File: src/rtl/alu_seq_ctrl_if.sv
// Command, result and ALU-side bus of the accumulator sequencer.
// The slave modport is the sequencer itself; master is the host plus ALU.
interface alu_seq_ctrl_if;
    logic       cmd_valid;
    logic       cmd_ready;
    logic       cmd_load;
    logic [2:0] cmd_op;
    logic [7:0] cmd_data;

    logic       res_valid;
    logic       res_ready;
    logic [7:0] res_data;
    logic [7:0] res_acc;
    logic       res_c;
    logic       res_ov;
    logic       res_zero;
    logic [7:0] op_count;

    logic [7:0] alu_x;
    logic [7:0] alu_y;
    logic [2:0] alu_op;
    logic [7:0] alu_s;
    logic       alu_c;
    logic       alu_ov;

    modport slave (
        input  cmd_valid, cmd_load, cmd_op, cmd_data, res_ready,
        input  alu_s, alu_c, alu_ov,
        output cmd_ready, res_valid, res_data, res_acc, res_c, res_ov,
        output res_zero, op_count, alu_x, alu_y, alu_op
    );

    modport master (
        output cmd_valid, cmd_load, cmd_op, cmd_data, res_ready,
        output alu_s, alu_c, alu_ov,
        input  cmd_ready, res_valid, res_data, res_acc, res_c, res_ov,
        input  res_zero, op_count, alu_x, alu_y, alu_op
    );
endinterface

File: src/rtl/alu_seq_ctrl.sv
// Accumulator sequencer: accepts load/ALU commands, drives an external
// combinational ALU for one settle cycle, and presents a held result.
module alu_seq_ctrl (
    input  logic          clk,
    input  logic          rst,
    alu_seq_ctrl_if.slave bus
);
    typedef enum logic [1:0] {IDLE, ISSUE, RESP} state_t;

    state_t     state;
    logic [7:0] acc;
    logic [7:0] res_data;
    logic       res_c;
    logic       res_ov;
    logic       res_zero;
    logic       res_valid;
    logic [7:0] op_count;
    logic [7:0] alu_x;
    logic [7:0] alu_y;
    logic [2:0] alu_op;

    always_ff @(posedge clk) begin
        if (rst) begin
            state     <= IDLE;
            acc       <= 8'h00;
            res_data  <= 8'h00;
            res_c     <= 1'b0;
            res_ov    <= 1'b0;
            res_zero  <= 1'b0;
            res_valid <= 1'b0;
            alu_x     <= 8'h00;
            alu_y     <= 8'h00;
            alu_op    <= 3'b000;
            op_count  <= 8'h00;
        end else begin
            case (state)
                IDLE: begin
                    if (bus.cmd_valid) begin
                        if (bus.cmd_load) begin
                            acc       <= bus.cmd_data;
                            res_data  <= bus.cmd_data;
                            res_c     <= 1'b0;
                            res_ov    <= 1'b0;
                            res_zero  <= (bus.cmd_data == 8'h00);
                            res_valid <= 1'b1;
                            state     <= RESP;
                        end else begin
                            alu_x  <= acc;
                            alu_y  <= bus.cmd_data;
                            alu_op <= bus.cmd_op;
                            state  <= ISSUE;
                        end
                    end
                end
                ISSUE: begin
                    res_data  <= bus.alu_s;
                    res_c     <= bus.alu_c;
                    res_ov    <= bus.alu_ov;
                    res_zero  <= (bus.alu_s == 8'h00);
                    res_valid <= 1'b1;
                    // Compare ops (110, 111) report a flag but keep the accumulator.
                    if (alu_op <= 3'b101)
                        acc <= bus.alu_s;
                    state <= RESP;
                end
                RESP: begin
                    if (bus.res_ready) begin
                        res_valid <= 1'b0;
                        op_count  <= op_count + 8'd1;
                        state     <= IDLE;
                    end
                end
                default: begin
                    res_valid <= 1'b0;
                    state     <= IDLE;
                end
            endcase
        end
    end

    // Ready is combinational so it drops in the very cycle reset is raised.
    assign bus.cmd_ready = (state == IDLE) && !rst;
    assign bus.res_valid = res_valid;
    assign bus.res_data  = res_data;
    assign bus.res_acc   = acc;
    assign bus.res_c     = res_c;
    assign bus.res_ov    = res_ov;
    assign bus.res_zero  = res_zero;
    assign bus.op_count  = op_count;
    assign bus.alu_x     = alu_x;
    assign bus.alu_y     = alu_y;
    assign bus.alu_op    = alu_op;
endmodule

File: src/flat_wrapper.sv
// flat-port wrapper written by rule: the top's interface ports become plain ports
module alu_seq_ctrl_flat 
  (clk, rst, bus_cmd_valid, bus_cmd_load, bus_cmd_op, bus_cmd_data, bus_res_ready, bus_alu_s, bus_alu_c, bus_alu_ov, bus_cmd_ready, bus_res_valid, bus_res_data, bus_res_acc, bus_res_c, bus_res_ov, bus_res_zero, bus_op_count, bus_alu_x, bus_alu_y, bus_alu_op);
  alu_seq_ctrl_if bus_i ();
  input  logic clk;
  input  logic rst;
  input wire logic [$bits(bus_i.cmd_valid)-1:0] bus_cmd_valid;
  input wire logic [$bits(bus_i.cmd_load)-1:0] bus_cmd_load;
  input wire logic [$bits(bus_i.cmd_op)-1:0] bus_cmd_op;
  input wire logic [$bits(bus_i.cmd_data)-1:0] bus_cmd_data;
  input wire logic [$bits(bus_i.res_ready)-1:0] bus_res_ready;
  input wire logic [$bits(bus_i.alu_s)-1:0] bus_alu_s;
  input wire logic [$bits(bus_i.alu_c)-1:0] bus_alu_c;
  input wire logic [$bits(bus_i.alu_ov)-1:0] bus_alu_ov;
  output wire logic [$bits(bus_i.cmd_ready)-1:0] bus_cmd_ready;
  output wire logic [$bits(bus_i.res_valid)-1:0] bus_res_valid;
  output wire logic [$bits(bus_i.res_data)-1:0] bus_res_data;
  output wire logic [$bits(bus_i.res_acc)-1:0] bus_res_acc;
  output wire logic [$bits(bus_i.res_c)-1:0] bus_res_c;
  output wire logic [$bits(bus_i.res_ov)-1:0] bus_res_ov;
  output wire logic [$bits(bus_i.res_zero)-1:0] bus_res_zero;
  output wire logic [$bits(bus_i.op_count)-1:0] bus_op_count;
  output wire logic [$bits(bus_i.alu_x)-1:0] bus_alu_x;
  output wire logic [$bits(bus_i.alu_y)-1:0] bus_alu_y;
  output wire logic [$bits(bus_i.alu_op)-1:0] bus_alu_op;
  assign bus_i.cmd_valid = bus_cmd_valid;
  assign bus_i.cmd_load = bus_cmd_load;
  assign bus_i.cmd_op = bus_cmd_op;
  assign bus_i.cmd_data = bus_cmd_data;
  assign bus_i.res_ready = bus_res_ready;
  assign bus_i.alu_s = bus_alu_s;
  assign bus_i.alu_c = bus_alu_c;
  assign bus_i.alu_ov = bus_alu_ov;
  assign bus_cmd_ready = bus_i.cmd_ready;
  assign bus_res_valid = bus_i.res_valid;
  assign bus_res_data = bus_i.res_data;
  assign bus_res_acc = bus_i.res_acc;
  assign bus_res_c = bus_i.res_c;
  assign bus_res_ov = bus_i.res_ov;
  assign bus_res_zero = bus_i.res_zero;
  assign bus_op_count = bus_i.op_count;
  assign bus_alu_x = bus_i.alu_x;
  assign bus_alu_y = bus_i.alu_y;
  assign bus_alu_op = bus_i.alu_op;
  alu_seq_ctrl u_core (.clk(clk), .rst(rst), .bus(bus_i));
endmodule
File: config.mk
export PLATFORM = asap7
export DESIGN_NAME = alu_seq_ctrl_flat
export DESIGN_NICKNAME = d
export VERILOG_FILES = /design/src/rtl/alu_seq_ctrl_if.sv /design/src/rtl/alu_seq_ctrl.sv /design/src/flat_wrapper.sv
export SDC_FILE = /design/constraint.sdc
export NUM_CORES = 1
export LEC_CHECK = 0
export BUFFER_PORTS_ARGS = -buffer_cell BUFx2_ASAP7_75t_R
export CORE_UTILIZATION = 52
export CORNER = BC
export CTS_BUF_LIST = BUFx16f_ASAP7_75t_R
export DETAILED_ROUTE_END_ITERATION = 8
export GPL_ROUTABILITY_DRIVEN = 0
export GPL_TIMING_DRIVEN = 0
export PLACE_DENSITY_LB_ADDON = 0.2
export REMOVE_ABC_BUFFERS = 1
export SYNTH_ARGS = -nofsm -noshare
export SYNTH_HDL_FRONTEND = slang
export SYNTH_SLANG_ARGS = --single-unit
File: constraint.sdc
# times in ps, capacitances in fF
create_clock -name clk -period 221 [get_ports clk]
set_input_delay 44.2 -clock clk [delete_from_list [all_inputs] [get_ports clk]]
set_output_delay 44.2 -clock clk [all_outputs]
set_load 5 [all_outputs]
# Yosys cells after proc, flatten, opt, wreduce, memory -nomap -nowiden
# Index checks and enable logic that the tools add are counted.
# W data, S select, Z words.
# totals
out_inout_bits	48
ff_bits	49
# classes
n_addsub	1
bitwise	1
n_eq_ne	6
mux	20
n_reduce_logical	12
n_lt_le_gt_ge	1
# op_table
op	n
$pmux W8 S2	2
$mux W8	3
$logic_not A8 Y1	2
$reduce_and A3 Y1	3
$add A8 B1 Y8 const B	1
$mux W1	7
$mux W2	3
$ne A2 B2 Y1 const B	3
$pmux W1 S2	3
$pmux W2 S3	1
$reduce_and A2 Y1	2
$reduce_and A4 Y1	1
$le A3 B3 Y1 const B	1
$pmux W1 S3	1
$eq A2 B1 Y1 const B	1
$eq A2 B2 Y1 const B	1
$logic_not A2 Y1	1
$ne A2 B1 Y1 const B	1
$reduce_bool A2 Y1	1
$logic_and A1 B1 Y1	1
$logic_not A1 Y1	1
$not A1 Y1	1

# Depth between registers and ports, before layout
# Gate-level depths: netlist of the first run.
# depth
ltp_word	4
depth_mapped	6
ltp_nobuf	4

# Least setup slack after synthesis of the first run
# Ideal clock, no wire load.
# synth_path
kind	register to register
start	register u_core.op_count[3], in the netlist u_core.bus.op_count[3]
end	register u_core.op_count[5], in the netlist u_core.bus.op_count[5]
arrival_time_ps	154.2
setup_ps	15.0
n_path_buf	1
path_stages_with_launch	6
path_slack_ps	51.8
period_less_slack_ps	169.2
required_ps	206.0
path_cell_list	DFFHQNx1 OR4x1 OR5x1 BUFx3 XNOR2x2 AND2x2
# synth_between
elab_chain_len	1
# synth_lines
element	line	text
from (decl)	alu_seq_ctrl.sv:17	logic [7:0] op_count;
from (signal assigned)	alu_seq_ctrl.sv:69	op_count <= op_count + 8'd1;
$add A8 B1 Y8	alu_seq_ctrl.sv:69	
# No other way between the ends.
# A chain may end at the register's enable or synchronous reset.

# Worst setup path after layout of the first run
# layout_path
start	register u_core.state[1]
end	register u_core.acc[3], in the netlist u_core.bus.res_acc[3]
# layout_between
elab_chain_len	3
# layout_lines
element	line	text
from (decl)	alu_seq_ctrl.sv:10	state_t state;
from (signal assigned)	alu_seq_ctrl.sv:24	state <= IDLE;
from (signal assigned)	alu_seq_ctrl.sv:46	state <= RESP;
from (signal assigned)	alu_seq_ctrl.sv:51	state <= ISSUE;
$eq A2 B1 Y1 / $logic_not A2 Y1 (equally long branches)	alu_seq_ctrl.sv:36	case (state)
$ne A2 B1 Y1 (no line) (tied with other cells)	-	
$reduce_and A4 Y1 (no line)	-	
to (signal assigned)	alu_seq_ctrl.sv:40	acc <= bus.cmd_data;
to (signal assigned)	alu_seq_ctrl.sv:63	acc <= bus.alu_s;
to (decl)	alu_seq_ctrl.sv:11	logic [7:0] acc;
# Several ways; a longest one is shown, not always the timed one.

==> results.md, run 1 <==
* Status: finished, final reports clean
* Die width at around 9.8 um
* Site Rows at 28
* Hpwl dp at approximately 470 um
* Clock-pin slew on the worst setup and hold paths at 9 ps
* ANT nets after route at 0
* TritonCTS clock tree: done
* Total of max-cap violations at 0
* Peak Freq at 4.649 GHz
* Largest net degree at the start of global routing at 35
* Gate Count Post-Synth at roughly 250
* Endpoints failing setup at 0
* Reg power frac at 0.442
* Initial core utilization at 0.5449
* Clock buffer count from CTS at 5
* Slowest-stage cell, CP: DFFHQNx2
* Number of DRC markers in iteration 0 at 47
* ANT cells at 0
* Total grt overflow at 0
* Leakage at 22.87 nW
* Sequential share of the synthesized area at 0.4461
* Mean cell area of the mapped netlist at 0.1276 um2
* Peak supply drop at a little over 6 mV
* Deepest clock path buffer count at 2
* Post-Route Utilization at 0.6709
* Worst skew pair latency at ~32 ps
* Cell Area, Synth at 32.03 um2
* First-pass GRT wire length at 1.012 mm
* Hold_buf cts at 0
* Worst-margin pin slew at 152.6 ps
* Area Overhead vs Synth at 23.12%
* Clk pwr share at 0.381
* Tmin final at 215.1 ps
* Top Ports at 74
* CP peak stage delay at 65 ps
* Via count of the first global-routing pass at 2175
* RSZ-0062 raised after global routing: false
* Share of the synthesized area in the top cell type at 0.4461
* Dominant cells by area after synthesis: DFFHQNx1, INVx1, OA211x2
* Synthesis Warnings at 1
* Slew headroom at 0.5232
* Wire length per cell at 1.709 um
* Final wirelength at ~630 um
* Setup CP Type: reg -> reg
* CP endpoint kind: flip-flop
* Pre-antenna DRT Iters at 4
* DR vias/cell at 6.299
* H-tree level count at 2
* Fill count at 330
* P per Cell Area at between 20000 and 25000 nW/um2
* Pwr Total at 0.0008744 W
* Max Slew Vio Count at 0
* CP startpoint kind: flip-flop
* Final non-filler cell total at 371
* Internal power at 0.0006382 W
* CTS root buf: BUFx16f
* Fin crit share at 0.9733
* Input/output buffers at 73
* Number of remaining DRC errors at 0
* Fraction of layout cells with a size suffix above 1 at 0.3873
* Chip height at 9.848 um
* CP cell instances: INVx1 -> OR4x2 -> NAND2x2 -> OA211x2
* Final net count at 341
* Placed cell count at 364
* Clk_skew at between 1.5 and 2 ps
* Switching share of power at 0.2701
* Top cell type by total area after synthesis: DFFHQNx1
* Count of different cell masters after synthesis at 26
* Die area at 96.98 um2
* Worst Path Arrival at approximately 240 ps
* Core area at 58.79 um2
* Comb pwr share at 0.177
* CP Max Fanout at 20
* CP required at approximately 240 ps
* Synth Register Bits at slightly below 50
* Final hold viol count at 0
* Total GRT Usage at 0.08179
* CTS Sinks at 49
* Total number of vias at 2337
* NetSw at 0.0002362 W
* Hold Crit Class: in -> reg
[power by group through the flow]
stage	Clock [W]	Combinational (W)	Sequential, W
after detailed placement	0	0.000156	0.000394
after global routing	0.000347	0.000162	0.000387
after CTS	0.000337	0.000156	0.000387
after global placement	0	0.000155	0.000394
final	0.000333	0.000155	0.000386
after floorplan	0	0.000107	0.000392
[through the flow]
step | setup TNS [ps] | worst slack, ps | hold WS, ps | cell area [um2]
floorplan | 0 | 3.293 | 37.50 | 30.73
global route | 0 | 0.1240 | 36.42 | 39.44
global placement | -424.6 | -26.46 | 39.14 | 37.69
finish | 0 | 5.910 | 36.52 | 39.44
detailed placement | -484.1 | -28.72 | 39.26 | 37.69
CTS | 0 | 4.010 | 35.46 | 39.42
[logic make-up (layout without fill, tap and decap cells)]
| kind of cell | after synthesis | after routing | synth area share |
|---|---|---|---|
| buffers and inverters | 83 | 147 | 0.1338 |
| flip-flops | 49 | 49 | 0.4461 |
| AND/OR/NAND/NOR | 57 | 57 | 0.1634 |
| AO/OA/AOI/OAI | 60 | 60 | 0.2467 |
| XOR/XNOR | 2 | 2 | 0.01001 |
[timing repair]
item | 4_1_cts | 5_1_grt
setup buffers | 0 | 0
setup endpoints to repair | 23 | 1
gates resized for setup | 2 | 1
hold endpoints to repair | 0 | 0
[Yosys cell counts]
library cell  instances
INVx1                66
XNOR2x2               2
OA211x2              24
INVx5                 1
OAI21x1               2
BUFx3                 3
AND3x1                5
AND2x2                6
OR2x2                 4
NOR2x1                3
AO21x1                5
BUFx4f                2
AOI211x1              8
NAND2x1              23
BUFx2                11
DFFHQNx1             49
AOI21x1               3
AOI221x1              7
NAND2x2               1
OA21x2                1
OR3x1                 5
AND4x1                1
OR4x1                 6
AO32x1                9
OR5x1                 3
AO21x2                1
[final cells by class]
class,instances,area (um2),area share
well taps,56,1.633,0.04140
repair buffers,73,5.322,0.1349
multi-input cells,119,13.47,0.3416
flip-flops and latches,49,14.30,0.3627
inverters,67,3.003,0.07616
clock inverters,2,0.1021,0.002588
clock buffers,5,1.604,0.04067
[flip-flops by register name, summed over array words and instances (netlist names)]
register / flops
u_core.bus.alu_op: 3
u_core.bus.op_count: 8
u_core.bus.alu_x: 8
u_core.bus.res_valid: 1
u_core.bus.res_ov: 1
u_core.bus.res_zero: 1
u_core.state: 2
u_core.bus.res_c: 1
u_core.bus.res_acc: 8
u_core.bus.alu_y: 8
u_core.bus.res_data: 8
[routing by layer]
layer	wire, um	vias to the layer above	GRT usage
M7	0	-	0
M6	0	0	0
M5	47	0	0.04423
M4	61	52	0.03079
M3	284	152	0.1475
M2	240	1180	0.1808
M1	-	953	-
[cells in the final DEF (no fill, tap or decap), types with 2 or more instances in the layout]
cell type	count
OR3x1	5
DFFHQNx1	48
AO32x1	9
NAND2x1	23
OA211x2	24
OR4x1	5
BUFx16f	5
OAI21x1	2
BUFx2	73
AND2x2	6
AOI221x1	7
NOR2x1	3
AO21x1	5
INVx2	2
INVx1	66
AOI21x1	3
AOI211x1	8
AND3x1	5
OR5x1	3
XNOR2x2	2
OR2x2	4
[path summary, 6_finish.rpt]
| check | from | slack, ps | endpoint | cells past startpoint |
|---|---|---|---|---|
| max | u_core.state[1] | 6 | u_core.bus.res_acc[3] | 4 |
| min reg2reg | u_core.bus.op_count[4] | 40 | u_core.bus.op_count[4] | 1 |
| max reg2reg | u_core.state[1] | 6 | u_core.bus.res_acc[3] | 4 |
| min | bus_cmd_data[3] | 37 | u_core.bus.alu_y[3] | 2 |
[worst max-delay path, delay by kind of cell, from the launching register on]
kind	cells	cell delay, ps
compound gates	1	25
buf+inv	1	27
simple gates	2	81
flops	1	65
(Power assumes the default switching activity.)
==> run 2, diff against run 1 <==
--- a/config.mk
+++ b/config.mk
@@ -5,11 +5,11 @@
 export SDC_FILE = /design/constraint.sdc
 export NUM_CORES = 1
 export LEC_CHECK = 0
-export BUFFER_PORTS_ARGS = -buffer_cell BUFx2_ASAP7_75t_R
-export CORE_UTILIZATION = 52
+export CORE_UTILIZATION = 60
 export CORNER = BC
 export CTS_BUF_LIST = BUFx16f_ASAP7_75t_R
 export DETAILED_ROUTE_END_ITERATION = 8
+export DONT_BUFFER_PORTS = 1
 export GPL_ROUTABILITY_DRIVEN = 0
 export GPL_TIMING_DRIVEN = 0
 export PLACE_DENSITY_LB_ADDON = 0.2
==> results.md, run 2 (synthesis results as in run 1) <==
* Number of DRC markers in iteration 0 at 32 (-32%)
* CP startpoint kind: flip-flop
* Post-Route Setup TNS at 0 ps (unchanged)
* Largest net degree at the start of global routing at 35 (unchanged)
* Worst-margin pin slew at 163.1 ps (+10.52 ps)
* Worst Path Arrival at 234 ps (-4 ps)
* ANT cells at 0 (unchanged)
* Reg power frac at 0.460 (+0.018)
* Most frequent cells in the layout: INVx1, DFFHQNx1, OA211x2, NAND2x1, AO32x1
* HP Start: rst
* Core area at 50.80 um2 (-14%)
* Fin crit share at 0.9545 (-0.01874)
* Hold_buf cts at 0 (unchanged)
* M4 wire length at 92 um (+51%)
* DR WL M3 at 256 um (-9.9%)
* Most common cell after layout, fill and taps aside: INVx1
* Die width at 9.306 um (-5.5%)
* Endpoints failing setup at 0 (unchanged)
* Clk pwr share at 0.402 (+0.021)
* Hold depth at 1 (-1)
* Peak Freq at 4.740 GHz (+2.0%)
* ANT nets after route at 0 (unchanged)
* Chip height at 9.306 um (-5.5%)
* CP Max Fanout at 20 (unchanged)
* Switching share of power at 0.2694 (-0.0007133)
* Total of max-cap violations at 0 (unchanged)
* Pwr Total at 0.0008401 W (-3.9%)
* Setup CP Type: reg -> reg
* Number of remaining DRC errors at 0 (unchanged)
* Clock buffer count from CTS at 5 (unchanged)
* P per Cell Area at 24680 nW/um2 (+11%)
* Final net count at 268 (-21%)
* Clk_skew at 1.949 ps (+0.01318 ps)
* Clock-pin slew on the worst setup and hold paths at 9 ps (about the same)
* Deepest clock path buffer count at 2 (unchanged)
* DR vias/cell at 7.044 (+12%)
* Site Rows at 26 (-7.1%)
* Final hold viol count at 0 (unchanged)
* Peak supply drop at 6.165 mV (+0.89%)
* NetSw at 0.0002263 W (-4.2%)
* Reg-to-reg startpoint: u_core.state[1]
* Pre-antenna DRT Iters at 4 (unchanged)
* CTS Sinks at 49 (unchanged)
* Fill count at 284 (-14%)
* Reg-to-reg endpoint: u_core.bus.res_acc[3]
* Worst skew pair latency at 32 ps (about the same)
* DR top layer: M5
* Initial core utilization at 0.6306 (+0.08571)
* Leakage at 19.13 nW (-16%)
* CP endpoint kind: flip-flop
* Top Ports at 74 (unchanged)
* Hold EP: u_core.bus.op_count[6]
* RSZ-0062 raised after global routing: false
* TritonCTS clock tree: done
* Final wirelength at 606 um (-4.4%)
* Wire length per cell at 2.054 um (+20%)
* H-tree level count at 2 (unchanged)
* Slew headroom at 0.4903 (-0.03289)
* Total GRT Usage at 0.08678 (+0.004992)
* Total number of vias at 2078 (-11%)
* Max Slew Vio Count at 0 (unchanged)
* Post-Route Utilization at 0.6702 (-0.0006760)
* R2R cell count at 4 (unchanged)
* First-pass GRT wire length at 959 um (-5.2%)
* Status: finished, final reports clean
* Hold Crit Class: in -> reg
* Setup bufs post-CTS at 0 (unchanged)
* Final non-filler cell total at 295 (-20%)
* Via count of the first global-routing pass at 1942 (-11%)
* Tmin final at 210.9 ps (-4.141 ps)
* Hpwl dp at 440.7 um (-6.4%)
* Reg-to-reg slack, setup at 10 ps (+4 ps)
* Comb pwr share at 0.138 (-0.039)
* CTS root buf: BUFx16f
* Internal power at 0.0006138 W (-3.8%)
* Area Overhead vs Synth at 6.282%
* Input/output buffers at 0 (-100%)
* Fraction of layout cells with a size suffix above 1 at 0.2016 (-0.1857)
* CP required at 244 ps (about the same)
* Die area at 86.60 um2 (-11%)
* Placed cell count at 287 (-21%)
* DRT M2 WL at 213 um (-11%)
* Total grt overflow at 0 (unchanged)
run 2: cell types whose count changed in the layout (fill, tap and decap cells not counted):
cell,before,now
INVx1,66,67
BUFx2,73,0
run 2: what timing repair did:
action                                  CTS  global route
hold endpoints to repair                  0             0
endpoints found under the setup margin   22             0
gates resized for setup                   2             0
run 2: cell type report:
type / count / area, um2 / share of cell area
inverter: 67 / 2.989 / 0.08779
tap: 52 / 1.516 / 0.04454
clock inverter: 3 / 0.1604 / 0.004711
sequential: 49 / 14.30 / 0.4201
multi-input combinational: 119 / 13.47 / 0.3957
clock buffer: 5 / 1.604 / 0.04711
run 2: worst max path at each step:
stage | startpoint | end | slack, ps | depth (start not counted)
after global routing | u_core.state[1] | u_core.bus.res_acc[3] | 6 | 4
after floorplan | u_core.state[1] | u_core.bus.res_acc[3] | 3 | 4
after global placement | u_core.state[1] | u_core.bus.res_acc[3] | -26 | 4
final | u_core.state[1] | u_core.bus.res_acc[3] | 10 | 4
after CTS | u_core.state[1] | u_core.bus.res_acc[3] | 12 | 4
after detailed placement | u_core.state[1] | u_core.bus.res_acc[3] | -25 | 4
run 2: power by group through the flow:
| stage | clock network (W) | logic [W] | registers, W |
|---|---|---|---|
| after global routing | 0.000347 | 0.000122 | 0.000387 |
| after detailed placement | 0 | 0.000117 | 0.000394 |
| after CTS | 0.000340 | 0.000117 | 0.000387 |
| after floorplan | 0 | 0.000107 | 0.000392 |
| after global placement | 0 | 0.000116 | 0.000394 |
| final | 0.000338 | 0.000116 | 0.000386 |
run 2: metrics by stage:
stage	cell area (um2)	setup WS, ps	hold WS (ps)
2_1_floorplan	30.73	3.293	37.50
3_3_place_gp	32.25	-25.77	38.90
3_5_place_dp	32.25	-24.99	38.94
4_1_cts	34.04	12.34	8.208
5_1_grt	34.04	5.546	7.019
6_report	34.04	10.05	6.546
run 2: critical path, cell delays in order, from the launching register on:
cell and delay (ps):
DFFHQNx2 66, INVx1 26, OR4x2 53, NAND2x2 29
OA211x2 26
run 2: per-layer routing:
metal	GRT usage	vias up
M7	0	-
M6	0	0
M5	0.03867	0
M4	0.05298	41
M3	0.1527	157
M2	0.1849	1072
M1	-	808
==> run 3, diff against run 2 <==
--- a/config.mk
+++ b/config.mk
@@ -5,7 +5,9 @@
 export SDC_FILE = /design/constraint.sdc
 export NUM_CORES = 1
 export LEC_CHECK = 0
-export CORE_UTILIZATION = 60
+export CAP_MARGIN = 40
+export CORE_MARGIN = 2.5
+export CORE_UTILIZATION = 50
 export CORNER = BC
 export CTS_BUF_LIST = BUFx16f_ASAP7_75t_R
 export DETAILED_ROUTE_END_ITERATION = 8
==> results.md, run 3 (synthesis results as in run 1) <==
* CTS Sinks at 49 (unchanged)
* Number of remaining DRC errors at 0 (unchanged)
* Via count of the first global-routing pass at 1970 (+1.4%)
* Fin crit share at 0.9788 (+0.02427)
* WHS at 10.71 ps (+4.163 ps)
* CTS root buf: BUFx16f
* Final net count at 268 (unchanged)
* Most frequent cells in the layout: INVx1, DFFHQNx1, OA211x2, NAND2x1, AO32x1
* P per Cell Area at 25960 nW/um2 (+5.2%)
* Total grt overflow at 0 (unchanged)
* Total number of vias at 2114 (+1.7%)
* Worst Path Arrival at 238 ps (+4 ps)
* Clock-pin slew on the worst setup and hold paths at 15 ps (+6 ps)
* Placed cell count at 291 (+1.4%)
* Largest net degree at the start of global routing at 35 (unchanged)
* Final hold viol count at 0 (unchanged)
* Post-Route Utilization at 0.5748 (-0.09538)
* Clk_skew at 4.117 ps (+2.168 ps)
* Slew headroom at 0.5205 (+0.03017)
* Peak Freq at 4.623 GHz (-2.5%)
* Top Ports at 74 (unchanged)
* Final wirelength at 735 um (+21%)
* Clock buffer count from CTS at 5 (unchanged)
* DR vias/cell at 7.070 (+0.37%)
* Wire length per cell at 2.458 um (+20%)
* TritonCTS clock tree: done
* Area Overhead vs Synth at 7.693%
* Final non-filler cell total at 299 (+1.4%)
* Number of DRC markers in iteration 0 at 74 (+130%)
* CP endpoint kind: flip-flop
* Die width at 13.00 um (+40%)
* Die area at 169.1 um2 (+95%)
* Total of max-cap violations at 0 (unchanged)
* CP required at 243 ps (about the same)
* Pwr Total at 0.0008956 W (+6.6%)
* Hold_buf cts at 0 (unchanged)
* Status: finished, final reports clean
* Tmin final at 216.3 ps (+5.365 ps)
* Peak supply drop at 8.920 mV (+45%)
* CP Max Fanout at 26 (+30%)
* Pre-antenna DRT Iters at 4 (unchanged)
* Initial core utilization at 0.5338 (-0.09682)
* Setup CP Type: reg -> reg
* Worst skew pair latency at 34 ps (+2 ps)
* Hpwl dp at 569.3 um (+29%)
* Fill count at 327 (+15%)
* CP startpoint kind: flip-flop
* Fraction of layout cells with a size suffix above 1 at 0.2058 (+0.004115)
* Endpoints failing setup at 0 (unchanged)
* Area of the multi-input gates at 13.47 um2 (unchanged)
* Leakage at 19.51 nW (+2.0%)
* Site Rows at 28 (+7.7%)
* Total GRT Usage at 0.05249 (-0.03429)
* Reg area at 14.30 um2 (unchanged)
* Chip height at 13.00 um (+40%)
* RSZ-0062 raised after global routing: false
* First-pass GRT wire length at 1.092 mm (+14%)
* ANT nets after route at 0 (unchanged)
* Deepest clock path buffer count at 2 (unchanged)
* Core area at 60.01 um2 (+18%)
* Worst-margin pin slew at 153.4 ps (-9.655 ps)
* Input/output buffers at 0 (unchanged)
* Post-Route Setup TNS at 0 ps (unchanged)
* Max Slew Vio Count at 0 (unchanged)
* H-tree level count at 2 (unchanged)
* ANT cells at 0 (unchanged)
* Most common cell after layout, fill and taps aside: INVx1
* Hold Crit Class: in -> reg
-- run 3: cell count changes in the layout (fill, tap and decap cells not counted) --
cell | previous run | this run
INVx3 | 0 | 1
INVx1 | 67 | 66
INVx2 | 2 | 0
BUFx16f | 5 | 6
INVx5 | 1 | 2
-- run 3: report_power, final --
| part | internal, W | switching [W] |
|---|---|---|
| registers | 0.000368 | 0.0000171 |
| logic | 0.0000351 | 0.0000824 |
| clock network | 0.000253 | 0.000141 |
| total | 0.000655 | 0.000240 |
-- run 3: stage by stage --
step | instance area, um2 | setup WS [ps]
global route | 34.50 | 1.634
floorplan | 30.73 | 3.293
finish | 34.50 | 4.686
CTS | 34.50 | 12.09
global placement | 32.37 | -24.78
detailed placement | 32.37 | -26.21
-- run 3: path summary, 6_finish.rpt --
| path | slack, ps | cells past startpoint | end | startpoint |
|---|---|---|---|---|
| worst max-delay path | 5 | 2 | u_core.bus.alu_y[0] | u_core.state[1] |
| worst min-delay path | 11 | 1 | u_core.bus.res_data[5] | rst |
| worst max register to register | 5 | 2 | u_core.bus.alu_y[0] | u_core.state[1] |
| worst min register to register | 39 | 1 | u_core.bus.res_acc[5] | u_core.bus.res_acc[5] |
-- run 3: timing repair --
action	in CTS	in global routing
endpoints found under the setup margin	22	0
gates resized for setup	2	0
setup buffers	0	0
-- run 3: routing by layer --
| layer | GRT usage | up-vias | routed length [um] |
|---|---|---|---|
| M1 | - | 808 | - |
| M2 | 0.1010 | 1104 | 249 |
| M3 | 0.09104 | 141 | 298 |
| M4 | 0.04171 | 57 | 125 |
| M5 | 0.02671 | 4 | 62 |
| M6 | 0 | 0 | 0 |
| M7 | 0 | - | 0 |
-- run 3: layout make-up --
cell class,instances,area share
Clock buffer,6,0.05579
Clock inverter,2,0.005072
Inverter,67,0.08664
Multi-Input combinational cell,119,0.3905
Sequential cell,49,0.4146
Tap cell,56,0.04734
-- run 3: critical path, cell delays in order (launching register included) --
cell and delay, ps:
DFFHQNx2 67, AND4x1 87, OA211x2 37
